$ cat config.mk
export PLATFORM = ihp-sg13g2
export DESIGN_NAME = delaychain_probe
export DESIGN_NICKNAME = d
export VERILOG_FILES = /design/src/rtl/delaychain_probe.sv
export SDC_FILE = /design/constraint.sdc
export NUM_CORES = 1
export LEC_CHECK = 0
export ABC_CLOCK_PERIOD_IN_PS = 2460
export BUFFER_PORTS_ARGS = -buffer_cell sg13g2_buf_2
export CORE_MARGIN = 17
export CORE_UTILIZATION = 50
export DETAILED_ROUTE_END_ITERATION = 10
export HOLD_SLACK_MARGIN = 0.12
export PLACE_DENSITY = 0.7
export SLEW_MARGIN = 0
export SYNTH_ARGS = -nofsm -noshare
export SYNTH_HDL_FRONTEND = slang
export SYNTH_SLANG_ARGS = --single-unit
$ cat constraint.sdc
create_clock -name clk -period 2.46 [get_ports clk]
set_input_delay 0.738 -clock clk [delete_from_list [all_inputs] [get_ports clk]]
set_output_delay 0.738 -clock clk [all_outputs]
set_load 0.01 [all_outputs]
$ cat src/rtl/delaychain_probe.sv
// delaychain_probe: launches a transition into a delay chain and measures its synchronized round-trip in clk cycles.
// Keeps min/max/count statistics across successful runs; aborts with a sticky error on timeout.
module delaychain_probe #(
    parameter int CNT_W       = 16,
    parameter int TIMEOUT     = 65535,
    parameter int SYNC_STAGES = 2
) (
    input  logic             clk,
    input  logic             rst,
    input  logic             start,
    input  logic             clr_stats,
    input  logic             echo,
    output logic             launch,
    output logic             busy,
    output logic             done,
    output logic             timeout,
    output logic             err,
    output logic [CNT_W-1:0] delay_cnt,
    output logic [CNT_W-1:0] min_cnt,
    output logic [CNT_W-1:0] max_cnt,
    output logic [7:0]       meas_cnt
);
    localparam logic [1:0] IDLE = 2'd0;
    localparam logic [1:0] ARM  = 2'd1;
    localparam logic [1:0] WAIT = 2'd2;

    logic [1:0]             state_q, state_d;
    logic [SYNC_STAGES-1:0] sync_q;
    logic [CNT_W-1:0]       cnt_q, cnt_d, delay_q, delay_d, min_q, min_d, max_q, max_d;
    logic [7:0]             meas_q, meas_d;
    logic                   launch_q, launch_d, done_q, done_d, to_q, to_d, err_q, err_d;
    logic                   matched, at_limit, capture, abort;

    assign matched  = sync_q[SYNC_STAGES-1] == launch_q;
    assign at_limit = cnt_q == CNT_W'(TIMEOUT);
    assign capture  = state_q == WAIT && matched;
    assign abort    = (state_q == ARM || state_q == WAIT) && !matched && at_limit;

    always_comb begin
        state_d  = state_q;
        cnt_d    = cnt_q;
        launch_d = launch_q;
        case (state_q)
            IDLE: begin
                state_d = start ? ARM : IDLE;
                cnt_d   = '0;
            end
            ARM: begin
                state_d  = matched ? WAIT : (at_limit ? IDLE : ARM);
                launch_d = matched ? ~launch_q : launch_q;
                cnt_d    = matched ? '0 : cnt_q + CNT_W'(1);
            end
            WAIT: begin
                state_d = (matched || at_limit) ? IDLE : WAIT;
                cnt_d   = cnt_q + CNT_W'(1);
            end
            default: state_d = IDLE;
        endcase
        done_d  = capture;
        to_d    = abort;
        delay_d = capture ? cnt_q : (abort ? '1 : delay_q);
        // A clear coinciding with a capture wins: the sample is dropped from the stats.
        min_d   = clr_stats ? '1 : (capture && cnt_q < min_q ? cnt_q : min_q);
        max_d   = clr_stats ? '0 : (capture && cnt_q > max_q ? cnt_q : max_q);
        meas_d  = clr_stats ? '0 : (capture && meas_q != 8'hFF ? meas_q + 8'd1 : meas_q);
        err_d   = clr_stats ? 1'b0 : (abort | err_q);
    end

    always_ff @(posedge clk or posedge rst) begin
        if (rst) begin
            state_q  <= IDLE;
            sync_q   <= '0;
            cnt_q    <= '0;
            launch_q <= 1'b0;
            done_q   <= 1'b0;
            to_q     <= 1'b0;
            err_q    <= 1'b0;
            delay_q  <= '0;
            min_q    <= '1;
            max_q    <= '0;
            meas_q   <= '0;
        end else begin
            state_q  <= state_d;
            sync_q   <= {sync_q[SYNC_STAGES-2:0], echo};
            cnt_q    <= cnt_d;
            launch_q <= launch_d;
            done_q   <= done_d;
            to_q     <= to_d;
            err_q    <= err_d;
            delay_q  <= delay_d;
            min_q    <= min_d;
            max_q    <= max_d;
            meas_q   <= meas_d;
        end
    end

    assign launch    = launch_q;
    assign busy      = state_q != IDLE;
    assign done      = done_q;
    assign timeout   = to_q;
    assign err       = err_q;
    assign delay_cnt = delay_q;
    assign min_cnt   = min_q;
    assign max_cnt   = max_q;
    assign meas_cnt  = meas_q;
endmodule

$ cat ihp-sg13g2_excerpts/config.mk
# Some lines of ihp-sg13g2/config.mk
# A value set with ?= is a default, which the design's own settings replace.
export DONT_USE_CELLS += \
sg13g2_lgcp_1 \
sg13g2_sighold \
sg13g2_slgcp_1 \
sg13g2_dfrbp_2
export IO_PLACER_V ?= Metal2
export IO_PLACER_H ?= Metal3
export MIN_ROUTING_LAYER    ?= Metal2
export MAX_ROUTING_LAYER    ?= Metal5
$ cat ihp-sg13g2_excerpts/tech.lef
# Some lines of ihp-sg13g2/lef/sg13g2_tech.lef
LAYER Metal1
  TYPE ROUTING ;
  DIRECTION HORIZONTAL ;
  PITCH 0.42 ;
  WIDTH 0.16 ;
END Metal1
LAYER Metal2
  TYPE ROUTING ;
  DIRECTION VERTICAL ;
  PITCH 0.48 ;
  WIDTH 0.20 ;
END Metal2
LAYER Metal3
  TYPE ROUTING ;
  DIRECTION HORIZONTAL ;
  PITCH 0.42 ;
  WIDTH 0.20 ;
END Metal3
LAYER Metal4
  TYPE ROUTING ;
  DIRECTION VERTICAL ;
  PITCH 0.48 ;
  WIDTH 0.20 ;
END Metal4
LAYER Metal5
  TYPE ROUTING ;
  DIRECTION HORIZONTAL ;
  PITCH 0.42 ;
  WIDTH 0.20 ;
END Metal5
# Some lines of ihp-sg13g2/lef/sg13g2_stdcell.lef
SITE CoreSite
  CLASS CORE ;
  SIZE 0.48 BY 3.78 ;
END CoreSite
$ cat ihp-sg13g2_excerpts/setRC.tcl
# Some lines of ihp-sg13g2/setRC.tcl
# Resistance in kohm and capacitance in pF, per um of wire. Final timing uses extracted values instead.
set_layer_rc -layer Metal2 -resistance 2.53519E-03 -capacitance 1.69121E-04
set_layer_rc -layer Metal3 -resistance 1.54329E-03 -capacitance 1.82832E-04
set_layer_rc -layer Metal4 -resistance 6.31424E-04 -capacitance 1.66454E-04
set_layer_rc -layer Metal5 -resistance 6.84051E-04 -capacitance 8.57431E-05
set_wire_rc -signal -resistance 2.07259E-03 -capacitance 1.73072E-04
set_wire_rc -clock -resistance 2.48603E-03 -capacitance 1.44812E-04
$ cat ihp-sg13g2_excerpts/cells.lib
/* An excerpt, not the whole library; the values are those that the flow read. It holds, for a
   selection of cell families, the type with the most instances after synthesis (run 1). It also
   covers part of the worst setup path after layout (run 1). Some of that path's arcs have their
   delay table, with only the index points near the path's slews and loads. Of an arc's conditions,
   only those that set its delay on the path are kept. The other tables are samples, cut to their
   first index points. Other cells, attributes and tables are omitted. */
/* ihp-sg13g2/lib/sg13g2_stdcell_typ_1p20V_25C.lib */
library (sg13g2_stdcell_typ_1p20V_25C) {
  delay_model : table_lookup;
  capacitive_load_unit (1,pf);
  leakage_power_unit : "1pW";
  time_unit : "1ns";
  voltage_unit : "1V";
  input_threshold_pct_fall : 50;
  input_threshold_pct_rise : 50;
  nom_temperature : 25;
  nom_voltage : 1.2;
  output_threshold_pct_fall : 50;
  output_threshold_pct_rise : 50;
  slew_lower_threshold_pct_fall : 20;
  slew_lower_threshold_pct_rise : 20;
  slew_upper_threshold_pct_fall : 80;
  slew_upper_threshold_pct_rise : 80;
  operating_conditions (sg13g2_stdcell_typ_1p20V_25C) {
    process : 1;
    temperature : 25;
    voltage : 1.2;
  }
  power_lut_template (POWER_7x7ds1) {
    variable_1 : input_transition_time;
    variable_2 : total_output_net_capacitance;
  }
  lu_table_template (TIMING_DELAY_7x7ds1) {
    variable_1 : input_net_transition;
    variable_2 : total_output_net_capacitance;
  }
  power_lut_template (passive_POWER_7x1ds1) {
    variable_1 : input_transition_time;
  }
  cell (sg13g2_a221oi_1) {
    area : 14.5152;
    pin (Y) {
      direction : "output";
      function : "!((A1*A2)+(B1*B2)+C1)";
      timing () {
        related_pin : "B2";
        timing_sense : negative_unate;
        timing_type : combinational;
        when : "(A1 * !A2 * B1 * !C1)";
        cell_rise (TIMING_DELAY_7x7ds1) {
          index_1 ("0.0186, 0.0966");
          index_2 ("0.001, 0.0234, 0.039");
          values ( \
            "0.107336, 0.3069, 0.444153", \
            "0.136267, 0.33759, 0.475176" \
          );
        }
      }
    }
    pin (A1) {
      direction : "input";
      capacitance : 0.00296655;
    }
    pin (A2) {
      direction : "input";
      capacitance : 0.00300247;
    }
    pin (B1) {
      direction : "input";
      capacitance : 0.00292453;
    }
    pin (B2) {
      direction : "input";
      capacitance : 0.00302059;
    }
    pin (C1) {
      direction : "input";
      capacitance : 0.0028559;
    }
  }
  cell (sg13g2_buf_2) {
    area : 9.072;
    pin (X) {
      direction : "output";
      function : "A";
      timing () {
        related_pin : "A";
        timing_sense : positive_unate;
        timing_type : combinational;
        cell_rise (TIMING_DELAY_7x7ds1) {
          index_1 ("0.174, 0.3294, 0.6408");
          index_2 ("0.0468, 0.078");
          values ( \
            "0.190429, 0.234213", \
            "0.229717, 0.272788", \
            "0.287749, 0.330368" \
          );
        }
      }
    }
    pin (A) {
      direction : "input";
      capacitance : 0.00261926;
    }
  }
  cell (sg13g2_dfrbpq_1) {
    area : 48.9888;
    cell_leakage_power : 510.516;
    pin (Q) {
      direction : "output";
      function : "IQ";
      timing () {
        related_pin : "CLK";
        timing_sense : non_unate;
        timing_type : rising_edge;
        cell_rise (TIMING_DELAY_7x7ds1) {
          index_1 ("0.0186, 0.0966, 0.174");
          index_2 ("0.0234, 0.039");
          values ( \
            "0.221556, 0.264872", \
            "0.259702, 0.303134", \
            "0.28525, 0.328671" \
          );
        }
      }
    }
    pin (CLK) {
      direction : "input";
      capacitance : 0.00276968;
      internal_power () {
        rise_power (passive_POWER_7x1ds1) {
          index_1 ("0.0186, 0.0966");
          values ( \
            "0.0110468, 0.0106605" \
          );
        }
      }
    }
    pin (D) {
      direction : "input";
      capacitance : 0.00141962;
    }
    pin (RESET_B) {
      direction : "input";
      capacitance : 0.00508666;
    }
    ff (IQ,IQN) {
      clear : "RESET_B'";
      clocked_on : "CLK";
      next_state : "D";
    }
  }
  cell (sg13g2_inv_1) {
    area : 5.4432;
    cell_leakage_power : 63.0032;
    pin (Y) {
      direction : "output";
      function : "!(A)";
    }
    pin (A) {
      direction : "input";
      capacitance : 0.00286745;
    }
  }
  cell (sg13g2_inv_2) {
    area : 7.2576;
    pin (Y) {
      direction : "output";
      function : "!(A)";
      timing () {
        related_pin : "A";
        timing_sense : negative_unate;
        timing_type : combinational;
        cell_fall (TIMING_DELAY_7x7ds1) {
          index_1 ("0.0186, 0.0966, 0.174");
          index_2 ("0.001, 0.0468");
          values ( \
            "0.0173028, 0.0716669", \
            "0.0342181, 0.117249", \
            "0.0429622, 0.15119" \
          );
        }
      }
    }
    pin (A) {
      direction : "input";
      capacitance : 0.00567488;
    }
  }
  cell (sg13g2_mux2_1) {
    area : 18.144;
    cell_leakage_power : 246.339;
    pin (X) {
      direction : "output";
      function : "(!S*A0)+(S*A1)";
      timing () {
        related_pin : "S";
        timing_sense : negative_unate;
        timing_type : combinational;
        when : "(A0 * !A1)";
        cell_fall (TIMING_DELAY_7x7ds1) {
          index_1 ("0.0966, 0.174");
          index_2 ("0.001, 0.0234");
          values ( \
            "0.171992, 0.237997", \
            "0.193266, 0.259153" \
          );
        }
      }
    }
    pin (A0) {
      direction : "input";
      capacitance : 0.00278055;
    }
    pin (A1) {
      direction : "input";
      capacitance : 0.00288461;
    }
    pin (S) {
      direction : "input";
      capacitance : 0.00505031;
    }
  }
  cell (sg13g2_nand4_1) {
    area : 10.8864;
    pin (Y) {
      direction : "output";
      function : "!(A*B*C*D)";
      timing () {
        related_pin : "A";
        timing_sense : negative_unate;
        timing_type : combinational;
        cell_fall (TIMING_DELAY_7x7ds1) {
          index_1 ("0.174, 0.3294, 0.6408");
          index_2 ("0.001, 0.0234");
          values ( \
            "0.101703, 0.302745", \
            "0.128065, 0.362824", \
            "0.166688, 0.458366" \
          );
        }
      }
    }
    pin (A) {
      direction : "input";
      capacitance : 0.00287103;
    }
    pin (B) {
      direction : "input";
      capacitance : 0.00301034;
    }
    pin (C) {
      direction : "input";
      capacitance : 0.00302907;
    }
    pin (D) {
      direction : "input";
      capacitance : 0.00299934;
    }
  }
  cell (sg13g2_nor2_1) {
    area : 7.2576;
    cell_leakage_power : 82.9235;
    pin (Y) {
      direction : "output";
      function : "!(A+B)";
      internal_power () {
        related_pin : "B";
        rise_power (POWER_7x7ds1) {
          index_1 ("0.0186, 0.0966, 0.174");
          index_2 ("0.001, 0.0234");
          values ( \
            "0.00214703, 0.00254861", \
            "0.00206685, 0.00230515", \
            "0.00221496, 0.00228389" \
          );
        }
      }
    }
    pin (A) {
      direction : "input";
      capacitance : 0.00304068;
    }
    pin (B) {
      direction : "input";
      capacitance : 0.00291906;
    }
  }
  cell (sg13g2_nor4_1) {
    area : 10.8864;
    pin (Y) {
      direction : "output";
      function : "!(A+B+C+D)";
      timing () {
        related_pin : "A";
        timing_sense : negative_unate;
        timing_type : combinational;
        cell_fall (TIMING_DELAY_7x7ds1) {
          index_1 ("0.0966, 0.174");
          index_2 ("0.001, 0.0234");
          values ( \
            "0.0639679, 0.132061", \
            "0.0853392, 0.169681" \
          );
        }
      }
    }
    pin (A) {
      direction : "input";
      capacitance : 0.00298675;
    }
    pin (B) {
      direction : "input";
      capacitance : 0.003003;
    }
    pin (C) {
      direction : "input";
      capacitance : 0.00297233;
    }
    pin (D) {
      direction : "input";
      capacitance : 0.00283259;
    }
  }
  cell (sg13g2_o21ai_1) {
    area : 9.072;
    cell_leakage_power : 126.64;
    pin (Y) {
      direction : "output";
      function : "!((A1+A2)*B1)";
    }
    pin (A1) {
      direction : "input";
      capacitance : 0.00337155;
    }
    pin (A2) {
      direction : "input";
      capacitance : 0.0033406;
    }
    pin (B1) {
      direction : "input";
      capacitance : 0.00320963;
    }
  }
}
# Yosys cells after proc, flatten, opt, wreduce, memory -nomap -nowiden
# Cells that the tools add are included.
classes:
  addsub: 2
  n_lt_le_gt_ge: 2
  eq_ne: 5
  mux: 16
  bitwise: 2
  n_reduce_logical: 17
op_table:
  columns: ["cell", "n"]
  rows:
  - ["$mux 16", 7]
  - ["$pmux 16 s3", 1]
  - ["$add 16x1->16 const B", 1]
  - ["$eq 16x16->1 const B", 1]
  - ["$gt 16x16->1", 1]
  - ["$lt 16x16->1", 1]
  - ["$mux 8", 2]
  - ["$reduce_bool 2->1", 5]
  - ["$add 8x1->8 const B", 1]
  - ["$ne 8x8->1 const B", 1]
  - ["$logic_and 1x1->1", 6]
  - ["$pmux 2 s3", 1]
  - ["$mux 2", 2]
  - ["$mux 1", 3]
  - ["$reduce_bool 3->1", 1]
  - ["$eq 2x1->1 const B", 1]
  - ["$eq 2x2->1 const B", 1]
  - ["$logic_not 2->1", 1]
  - ["$logic_or 1x1->1", 2]
  - ["$reduce_and 2->1", 1]
  - ["$eq 1x1->1", 1]
  - ["$logic_not 1->1", 1]
  - ["$not 1->1", 1]
  - ["$or 1x1->1", 1]
totals:
  regBits: 80
  inputBits: 5
  output_inout_bits: 61
  word_cells: 55

# Logic depth before layout (Yosys ltp)
# Gate-level depths: netlist (run 1).
depth:
  word_depth: 6
  ltp_mapped: 10
  depth_no_buf: 7

# Worst setup path before layout (run 1)
# No wires, ideal clock.
synth_path:
  path_kind: "reg2reg"
  startpoint: "register launch_q (netlist: launch)"
  endpoint: "register min_q[10] (netlist: min_cnt[10])"
  setup_ns: 0.122
  t_arrival_ns: 1.340
  t_required_ns: 2.338
  path_slack_ns: 0.998
  stages_incl_launch_ff: 11
  path_buffers: 3
  synth_period_minus_slack_ns: 1.462
  cell_sequence: "dfrbpq_1 xor2_1 or2_1 buf_2 or3_1 nor4_1 o21ai_1 o21ai_1 buf_4 buf_8 mux2_1"
synth_via:
  elab_chain_cells: 4
synth_lines:
  columns: ["element", "line", "source"]
  rows:
  - ["start: declaration", "31", "logic launch_q, launch_d, done_q, done_d, to_q, to_d, err_q, err_d;"]
  - ["start signal: assignment", "86", "launch_q <= launch_d;"]
  - ["$eq 1x1->1", "34", "assign matched = sync_q[SYNC_STAGES-1] == launch_q;"]
  - ["$logic_and 1x1->1", "36", "assign capture = state_q == WAIT && matched;"]
  - ["$logic_and 1x1->1", "63", "min_d = clr_stats ? '1 : (capture && cnt_q < min_q ? cnt_q : min_q);"]
  - ["$reduce_bool 2->1 (no line)", null, null]
  - ["end signal: assignment", "91", "min_q <= min_d;"]
  - ["end: declaration", "29", "logic [CNT_W-1:0] cnt_q, cnt_d, delay_q, delay_d, min_q, min_d, max_q, max_d;"]
# No other way between the ends.
# A chain may end at the register's enable or synchronous reset.

# Worst setup path in the final report (run 1)
layout_path:
  startpoint: "register cnt_q[5]"
  endpoint: "register max_q[1] (netlist: max_cnt[1])"
layout_via:
  elab_chain_cells: 3
layout_lines:
  columns: ["element", "line", "source"]
  rows:
  - ["start: declaration", "29", null]
  - ["start signal: assignment", "85", "cnt_q <= cnt_d;"]
  - ["$gt 16x16->1", "64", "max_d = clr_stats ? '0 : (capture && cnt_q > max_q ? cnt_q : max_q);"]
  - ["$logic_and 1x1->1", "64", null]
  - ["$reduce_bool 2->1 (no line)", null, null]
  - ["end signal: assignment", "92", "max_q <= max_d;"]
  - ["end: declaration", "29", null]
# No other way between the ends.

# Use of the excerpt's cells after synthesis (run 1)
synth_cells_by_type:
  columns: ["cell_type", "n", "area_um2"]
  rows:
  - ["nor2_1", 90, 653.2]
  - ["dfrbpq_1", 80, 3919.1]
  - ["o21ai_1", 40, 362.9]
  - ["inv_1", 39, 212.3]
  - ["mux2_1", 32, 580.6]
  - ["buf_2", 9, 81.6]
  - ["a221oi_1", 6, 87.1]
  - ["nor4_1", 6, 65.3]
  - ["nand4_1", 4, 43.5]
  - ["inv_2", 1, 7.3]
  - ["other types (22)", 202, 2100.8]
  - ["total", 509, 8113.8]

# Cell delays on the worst setup path of the routed design (run 1)
# With extracted wires. A load is pins plus wire; the timer also models wire resistance, so a delay can differ from the table's value at that load.
layout_path_start:
  path_kind: "reg2reg"
  launch_clock_arrival_ns: 0.3379
layout_arcs:
  columns: ["cell_type", "pins", "edge_in_out", "wire_delay_in_ns", "in_slew_ns", "load_cap_pF", "arc_delay_ns"]
  rows:
  - ["dfrbpq_1", "CLK -> Q", "rise -> rise", 0.0000, 0.0339, 0.0291, 0.2445]
  - ["inv_2", "A -> Y", "rise -> fall", 0.0003, 0.1235, 0.0293, 0.0936]
  - ["a221oi_1", "B2 -> Y", "fall -> rise", 0.0004, 0.0729, 0.0084, 0.1942]
  - ["nand4_1", "A -> Y", "rise -> fall", 0.0000, 0.1753, 0.0108, 0.1903]
  - ["nor3_1", "A -> Y", "fall -> rise", 0.0002, 0.1662, 0.0056, 0.1582]
  - ["nor4_1", "A -> Y", "rise -> fall", 0.0001, 0.1134, 0.0046, 0.0802]
  - ["nor3_1", "A -> Y", "fall -> rise", 0.0000, 0.0520, 0.0340, 0.3796]
  - ["buf_2", "A -> X", "rise -> rise", 0.0003, 0.4445, 0.0513, 0.2570]
  - ["mux2_1", "S -> X", "rise -> fall", 0.0004, 0.1156, 0.0034, 0.1842]
layout_capture:
  t_arrival_ns: 2.1216
  t_required_ns: 2.6802
  path_slack_ns: 0.5586

==> qor.txt, run 1 <==
Vias in the first global route: 3662
Largest net degree at the start of global routing: 17
Critical path type: reg2reg
Area growth syn-to-layout: 11.3%
Fill cell count: 866
Die W: 161 microns
Count leader, synth: nor2_1
Final Util: 57.2%
Routed Wire Length: 14.8 mm
DP Wirelength: 11.7 mm
Layout Cells excl Fill: 603
Max Clock Skew: 0.00503 ns
Achievable Freq: 526 MHz
CP max FO: 8
Yosys top cell by area: dfrbpq_1
Remaining global-route overflow: 0
Share of cells above drive strength 1: 17.9%
Die footprint: 26000 sq um
Die height: 161 microns
Slew of the pin with the lowest slew margin: 0.507 ns
Placed insts: 586
Synthesis-stage register bit count: 80
Ys flop type: dfrbpq_1
Syn Area/Cell: 15.9 sq um
CTS-repair resized insts: 0
Mapped Nets: 514
Clock root buffer: buf_4
Distinct cells, synth: 32
Vias: 3646
Worst EP required: 2.68 ns
Failing checks: max-fanout violations
Initial antenna violation count: 0
Setup bufs post-CTS: 0
Avg Vias per Cell: 6.05
Final Max Slew Viols: 0
Port Buffer Count: 65
Crit end category: flop
Worst-skew pair later-pin latency: 0.34 ns
YS warnings: 1
Setup ws final: 0.559 ns
H-tree Lvls: 4
Final Cycle Share: 77.3%
Max-fanout violation count: 1
N_diodes: 0
Synth top area share: 48.3%
GPL Wtd Cong: 0.493
Dpl ws: 0.561 ns
Post-detailed-route count of antenna-violating nets: 0
Initial Utilization: 51.3%
Overall routing resource usage: 7.96%
Cts bufs inserted: 17
Max-cap violations: 0
Hold-fix buffers at CTS: 0
Data arrival time of the critical path: 2.12 ns
Status: complete, but fails checks
Synthesized area: 8110 sq um
Io pins: 66
Top post-synthesis cells by count: nor2_1, dfrbpq_1, o21ai_1
N_taps: 0
DR iter-0 viols: 213
Setup violators final: 0
Total negative slack: 0 ns
Placement Rows: 33
Crit path time final: 1.90 ns
Max_slew headroom: 79.8%
Clock-pin slew on the worst setup and hold paths: 0.03 ns
Pwr dens: 442 nW/um^2
# clock sinks: 80
RSZ-0062 raised after global routing: no
CTS tree: built
Drt wl/cell: 24.6 microns
Final Hold Viols: 0
Drt first pass iters: 5
First-pass GRT wire length: 23.9 mm
Lkg Pwr: 470 nW
Largest cells by area after synthesis: dfrbpq_1, nor2_1, mux2_1
Startpoint types: flop
Clk buf depth: 2
Worst Hold Class: reg2reg
Final nets: 610
VDD IR max: 5180 uV
Core area: 15800 sq um
Sequential area share after synthesis: 48.3%
Drc violations: 0
Post-Synthesis Cells: 509
==> registers in the layout, summed over array words and instances (netlist names) <==
| register | cells |
|---|---|
| sync_q | 2 |
| cnt_q | 16 |
| delay_cnt | 16 |
| max_cnt | 16 |
| state_q | 2 |
| meas_cnt | 8 |
| done | 1 |
| err | 1 |
| min_cnt | 16 |
| launch | 1 |
| timeout | 1 |
==> worst paths after layout <==
kind / depth (start not counted) / end / start / slack, ns
worst min register to register: 0 / sync_q[1]$_DFF_PP0_ / sync_q[0]$_DFF_PP0_ / 0.19
worst max register to register: 8 / max_cnt[1]$_DFFE_PP0P_ / cnt_q[5]$_DFFE_PP0P_ / 0.56
worst min-delay path: 0 / sync_q[1]$_DFF_PP0_ / sync_q[0]$_DFF_PP0_ / 0.19
min in group asynchronous: 2 / state_q[0]$_DFF_PP0_ / rst / 0.76
max in group asynchronous: 4 / cnt_q[8]$_DFFE_PP0P_ / rst / 1.16
worst max-delay path: 8 / max_cnt[1]$_DFFE_PP0P_ / cnt_q[5]$_DFFE_PP0P_ / 0.56
==> routing by layer <==
layer   track usage, %  up-vias  routed length [microns]
Metal1               -     1928                        -
Metal2            20.2     1643                     7980
Metal3            12.5       73                     6510
Metal4               0        2                      319
Metal5               0        -                       10
==> stage by stage <==
step                      instance area [sq um]  hold WS, ns  power, mW
final                                      9030        0.194       3.99
after CTS                                  9030        0.195       4.02
after global placement                     8640        0.185       3.17
after global routing                       9030        0.197       4.20
after detailed placement                   8640        0.185       3.20
after floorplan                            8110        0.184       2.90
==> cell usage in the layout (no fill, tap or decap), drive strengths merged, types with 15 or more instances in the layout <==
master and instances:
nand2b 16, nand2 24, nor2 100, nor2b 27, inv 40, nand3 15, a21oi 32, dfrbpq 80
mux2 32, o21ai 40, buf 131
==> cell type report <==
cell class,count,area (sq um),area share [%]
Sequential cell,80,3920,43.4
Inverter,40,220,2.43
Timing Repair Buffer,114,965,10.7
Clock buffer,17,392,4.34
Multi-Input combinational cell,352,3540,39.2
==> worst max-delay path, stage by stage (launching register included) <==
cell and delay, ns:
dfrbpq_1 0.24, inv_2 0.09, a221oi_1 0.19, nand4_1 0.19, nor3_1 0.16, nor4_1 0.08, nor3_1 0.38, buf_2 0.26
mux2_1 0.18
==> where the power goes <==
part	switching (mW)	total, mW	internal, mW
sequential	0.112	2.24	2.13
combinational	0.509	0.924	0.415
clock	0.334	0.824	0.490
==> logic make-up after synthesis <==
| logic type | after synthesis | synth area share [%] |
|---|---|---|
| and+or+nand+nor | 219 | 22.8 |
| AOI/OAI and AO/OA | 87 | 11.1 |
| DFF | 80 | 48.3 |
| buffers and inverters | 77 | 8.10 |
| muxes | 32 | 7.16 |
| xor gates and xnor gates | 14 | 2.50 |
Power figures use the tool's default switching activity.
==> inputs of run 2 (changes only) <==
- ABC_CLOCK_PERIOD_IN_PS: 2460 -> 1800
- clock period: 2.46 -> 1.8 ns (I/O delays scaled with it)
==> qor.txt, run 2 (same netlist as run 1, synthesis figures left out) <==
Status: complete, but fails checks
Failing checks: max-fanout violations
Slowest-stage cell, CP: dfrbpq_1
CTS-repair resized insts: 0
Max-cap violations: 0
Slew of the pin with the lowest slew margin: 0.336 ns
Post-detailed-route count of antenna-violating nets: 0
Drt wl/cell: 24.5 microns
Worst hold start: sync_q[0]$_DFF_PP0_
Worst Hold Class: reg2reg
Remaining global-route overflow: 0
Clk buf depth: 2
Startpoint types: flop
Routed Wire Length: 15.0 mm
Clock root buffer: buf_4
Die W: 161 microns
# clock sinks: 80
DR iter-0 viols: 200
N_taps: 0
Die footprint: 26000 sq um
VDD IR max: 8930 uV
Share of cells above drive strength 1: 19.0%
Achievable Freq: 602 MHz
Critical-path cell list: inv_1, a221oi_1, nand4_1, nor3_1, nor4_1, nor3_1, buf_2, mux2_1
Drc violations: 0
GRT Metal3 Usage: 12.0%
Setup violators final: 0
Hold path depth: 0
Pwr dens: 600 nW/um^2
Initial antenna violation count: 0
Drt first pass iters: 4
Largest net degree at the start of global routing: 17
Critical path type: reg2reg
RR Endpoint: max_cnt[10]$_DFFE_PP0P_
N_diodes: 0
Overall routing resource usage: 7.88%
Total Power: 5.47 mW
Max Clock Skew: 0.00729 ns
H-tree Lvls: 4
Final Cycle Share: 92.3%
CP Buf/Inv Count: 2
Gr busiest metal: Metal2
Placement Rows: 33
GPL Wtd Cong: 0.485
Dpl ws: 0.150 ns
Crit path time final: 1.66 ns
Final nets: 619
Area growth syn-to-layout: 12.5%
Worst r2r src: cnt_q[6]$_DFFE_PP0P_
Final Hold Viols: 0
Max_slew headroom: 86.6%
Lkg Pwr: 463 nW
Io pins: 66
R2R depth: 8
Core area: 15800 sq um
Vias in the first global route: 3643
CP max FO: 7
Metal2 Usage GRT: 20.4%
Vias: 3648
Clock-pin slew on the worst setup and hold paths: 0.03 ns
Cts bufs inserted: 17
Worst-skew pair later-pin latency: 0.34 ns
Worst R2R Setup Slack: 0.14 ns
CP most frequent cell: nor3_1
DP Wirelength: 12.0 mm
Total negative slack: 0 ns
Hold EP: sync_q[1]$_DFF_PP0_
Die height: 161 microns
Most frequent cells in the layout: nor2_1, dfrbpq_1, buf_2
Slowest stage delay, CP: 0.25 ns
Initial Utilization: 51.3%
Metal4 track demand over resource: 0%
Final Max Slew Viols: 0
Setup ws final: 0.138 ns
Data arrival time of the critical path: 1.88 ns
Most common cell after layout, fill and taps aside: nor2_1
Hold-fix buffers at CTS: 0
RSZ-0062 raised after global routing: no
Crit end category: flop
Port Buffer Count: 65
CTS tree: built
First-pass GRT wire length: 23.7 mm
Avg Vias per Cell: 5.96
Max-fanout violation count: 1
Worst EP required: 2.02 ns
Setup bufs post-CTS: 0
Top delay family on crit path: simple AND/OR/NAND/NOR gates
run 2: final cells by class:
cell class	count	area, sq um
Fill cell	869	6680
Inverter	40	221
Sequential cell	80	3920
Timing Repair Buffer	123	1050
Multi-Input combinational cell	352	3540
Clock buffer	17	392
run 2: per-layer routing:
layer | share of wire, % | wire [microns]
Metal5 | 0 | 0
Metal2 | 54 | 8110
Metal4 | 2.6 | 384
Metal3 | 43 | 6520
run 2: metrics by stage:
step	hold WS (ns)	std cells	util [%]	instance area, sq um
after detailed placement	0.189	595	55.2	8730
after floorplan	0.184	509	-	8120
after CTS	0.199	612	57.7	9120
after global routing	0.205	612	57.7	9120
final	0.197	612	57.7	9120
after global placement	0.184	595	55.2	8730
run 2: worst register-to-register path: stages, from the launching register on:
cell      delay (ns)
dfrbpq_1        0.25
inv_1           0.10
a221oi_1        0.20
nand4_1         0.18
nor3_1          0.14
nor4_1          0.08
nor3_1          0.20
buf_2           0.21
mux2_1          0.19
run 2: power by group:
part           internal [mW]  switching (mW)
combinational          0.590           0.698
clock                  0.670           0.443
sequential              2.91           0.160
total                   4.17            1.30
run 2: worst max-delay path by stage:
stage                                     from                       to  slack [ns]  cells past startpoint
after detailed placement  cnt_q[6]$_DFFE_PP0P_  max_cnt[10]$_DFFE_PP0P_        0.15                      8
final                     cnt_q[6]$_DFFE_PP0P_  max_cnt[10]$_DFFE_PP0P_        0.14                      8
after floorplan             launch$_DFFE_PP0P_   min_cnt[1]$_DFFE_PP1P_        0.34                     10
after global routing        launch$_DFFE_PP0P_  min_cnt[10]$_DFFE_PP1P_        0.02                      8
after CTS                 cnt_q[6]$_DFFE_PP0P_  max_cnt[10]$_DFFE_PP0P_        0.15                      8
after global placement    state_q[0]$_DFF_PP0_  min_cnt[14]$_DFFE_PP1P_        0.23                      8
==> inputs of run 3 (changes only) <==
- CORE_UTILIZATION: 50 -> 25
- PLACE_DENSITY: 0.7 -> 0.39
==> qor.txt, run 3 (same netlist as run 1, synthesis figures left out) <==
Crit path time final: 1.65 ns
Share of cells above drive strength 1: 19.2%
Fill cell count: 2179
Area growth syn-to-layout: 18.6%
Total negative slack: 0 ns
Final Hold Viols: 0
Max-cap violations: 0
Worst EP required: 1.98 ns
Vias: 3628
CTS tree: built
Die footprint: 45900 sq um
Port Buffer Count: 65
Data arrival time of the critical path: 1.84 ns
Worst hold start: sync_q[0]$_DFF_PP0_
Core area: 31900 sq um
Drt first pass iters: 4
Largest net degree at the start of global routing: 17
Clock-pin slew on the worst setup and hold paths: 0.03 ns
Io pins: 66
# clock sinks: 80
Critical path type: reg2reg
Critical-path cell list: inv_2, a221oi_1, nand4_1, buf_2, buf_1, nand3b_1, nor4_1, nor3_1, buf_1, buf_4, mux2_1
Final Cycle Share: 91.8%
Drc violations: 0
DP Wirelength: 14.1 mm
Placement Rows: 47
Vias in the first global route: 3841
R2R depth: 11
DR iter-0 viols: 176
Slowest-stage cell, CP: dfrbpq_1
Hold path depth: 0
First-pass GRT wire length: 27.0 mm
Remaining global-route overflow: 0
Final nets: 628
Hold-fix buffers at CTS: 0
Slowest stage delay, CP: 0.24 ns
CP max FO: 8
Worst r2r src: cnt_q[5]$_DFFE_PP0P_
Max-fanout violation count: 1
Startpoint types: flop
Status: complete, but fails checks
Drt wl/cell: 28.4 microns
N_diodes: 0
Avg Vias per Cell: 5.84
Clk buf depth: 2
Final Max Slew Viols: 0
Worst-skew pair later-pin latency: 0.30 ns
Most frequent cells in the layout: nor2_1, dfrbpq_1, buf_2
Max Clock Skew: 0.0104 ns
Most common cell after layout, fill and taps aside: nor2_1
Lkg Pwr: 1430 nW
Failing checks: max-fanout violations
Worst Hold Class: reg2reg
Overall routing resource usage: 5.31%
Critical path origin: cnt_q[5]$_DFFE_PP0P_
Achievable Freq: 605 MHz
CP most frequent cell: buf_1
RSZ-0062 raised after global routing: no
Post-detailed-route count of antenna-violating nets: 0
Cts bufs inserted: 17
Die height: 214 microns
Crit end category: flop
Pwr dens: 660 nW/um^2
Clock root buffer: buf_8
Initial antenna violation count: 0
Die W: 214 microns
GPL Wtd Cong: 0.466
Setup violators final: 0
N_taps: 0
Max_slew headroom: 89.2%
Slew of the pin with the lowest slew margin: 0.271 ns
H-tree Lvls: 4
Dpl ws: 0.115 ns
Initial Utilization: 25.4%
Routed Wire Length: 17.6 mm
VDD IR max: 6360 uV
Setup ws final: 0.147 ns
[run 3: what timing repair did]
item,CTS,global route
gates resized for setup,0,2
setup buffers,0,5
endpoints found under the setup margin,0,24
[run 3: metal layers]
layer / wire length (microns) / track usage (%)
Metal5: 0 / 0
Metal4: 178 / 0
Metal3: 8080 / 9.00
Metal2: 9360 / 12.6
[run 3: critical path: cells and delay by family (launching register included)]
| kind | cells | cell delay, ns |
|---|---|---|
| flops | 1 | 0.24 |
| compound gates | 1 | 0.20 |
| mux | 1 | 0.14 |
| buf+inv | 5 | 0.52 |
| simple gates | 4 | 0.45 |
[run 3: worst paths after layout]
kind,to,slack [ns]
min in group asynchronous,sync_q[0]$_DFF_PP0_,0.52
max,max_cnt[7]$_DFFE_PP0P_,0.15
max in group asynchronous,min_cnt[1]$_DFFE_PP1P_,0.84
min,sync_q[1]$_DFF_PP0_,0.19
max reg2reg,max_cnt[7]$_DFFE_PP0P_,0.15
min reg2reg,sync_q[1]$_DFF_PP0_,0.19
[run 3: metrics by stage]
step	util [%]	power, mW	instance area, sq um	hold slack, ns	instances
2_1_floorplan	-	3.95	8120	0.184	509
3_3_place_gp	27.6	4.47	8800	0.186	599
3_5_place_dp	27.6	4.47	8800	0.184	599
4_1_cts	29.9	6.40	9550	0.192	616
5_1_grt	30.2	6.66	9620	0.200	621
6_report	30.2	6.35	9620	0.192	621
[run 3: final cells by class]
| type | count | area [sq um] | share of cell area (%) |
|---|---|---|---|
| Clock buffer | 17 | 749 | 7.79 |
| Inverter | 40 | 221 | 2.30 |
| Timing Repair Buffer | 132 | 1170 | 12.2 |
| Sequential cell | 80 | 3920 | 40.7 |
| Multi-Input combinational cell | 352 | 3560 | 37.0 |
[run 3: power breakdown]
part           internal [mW]  switching, mW
Combinational          0.626          0.746
Sequential              2.91          0.159
Clock                   1.33          0.578
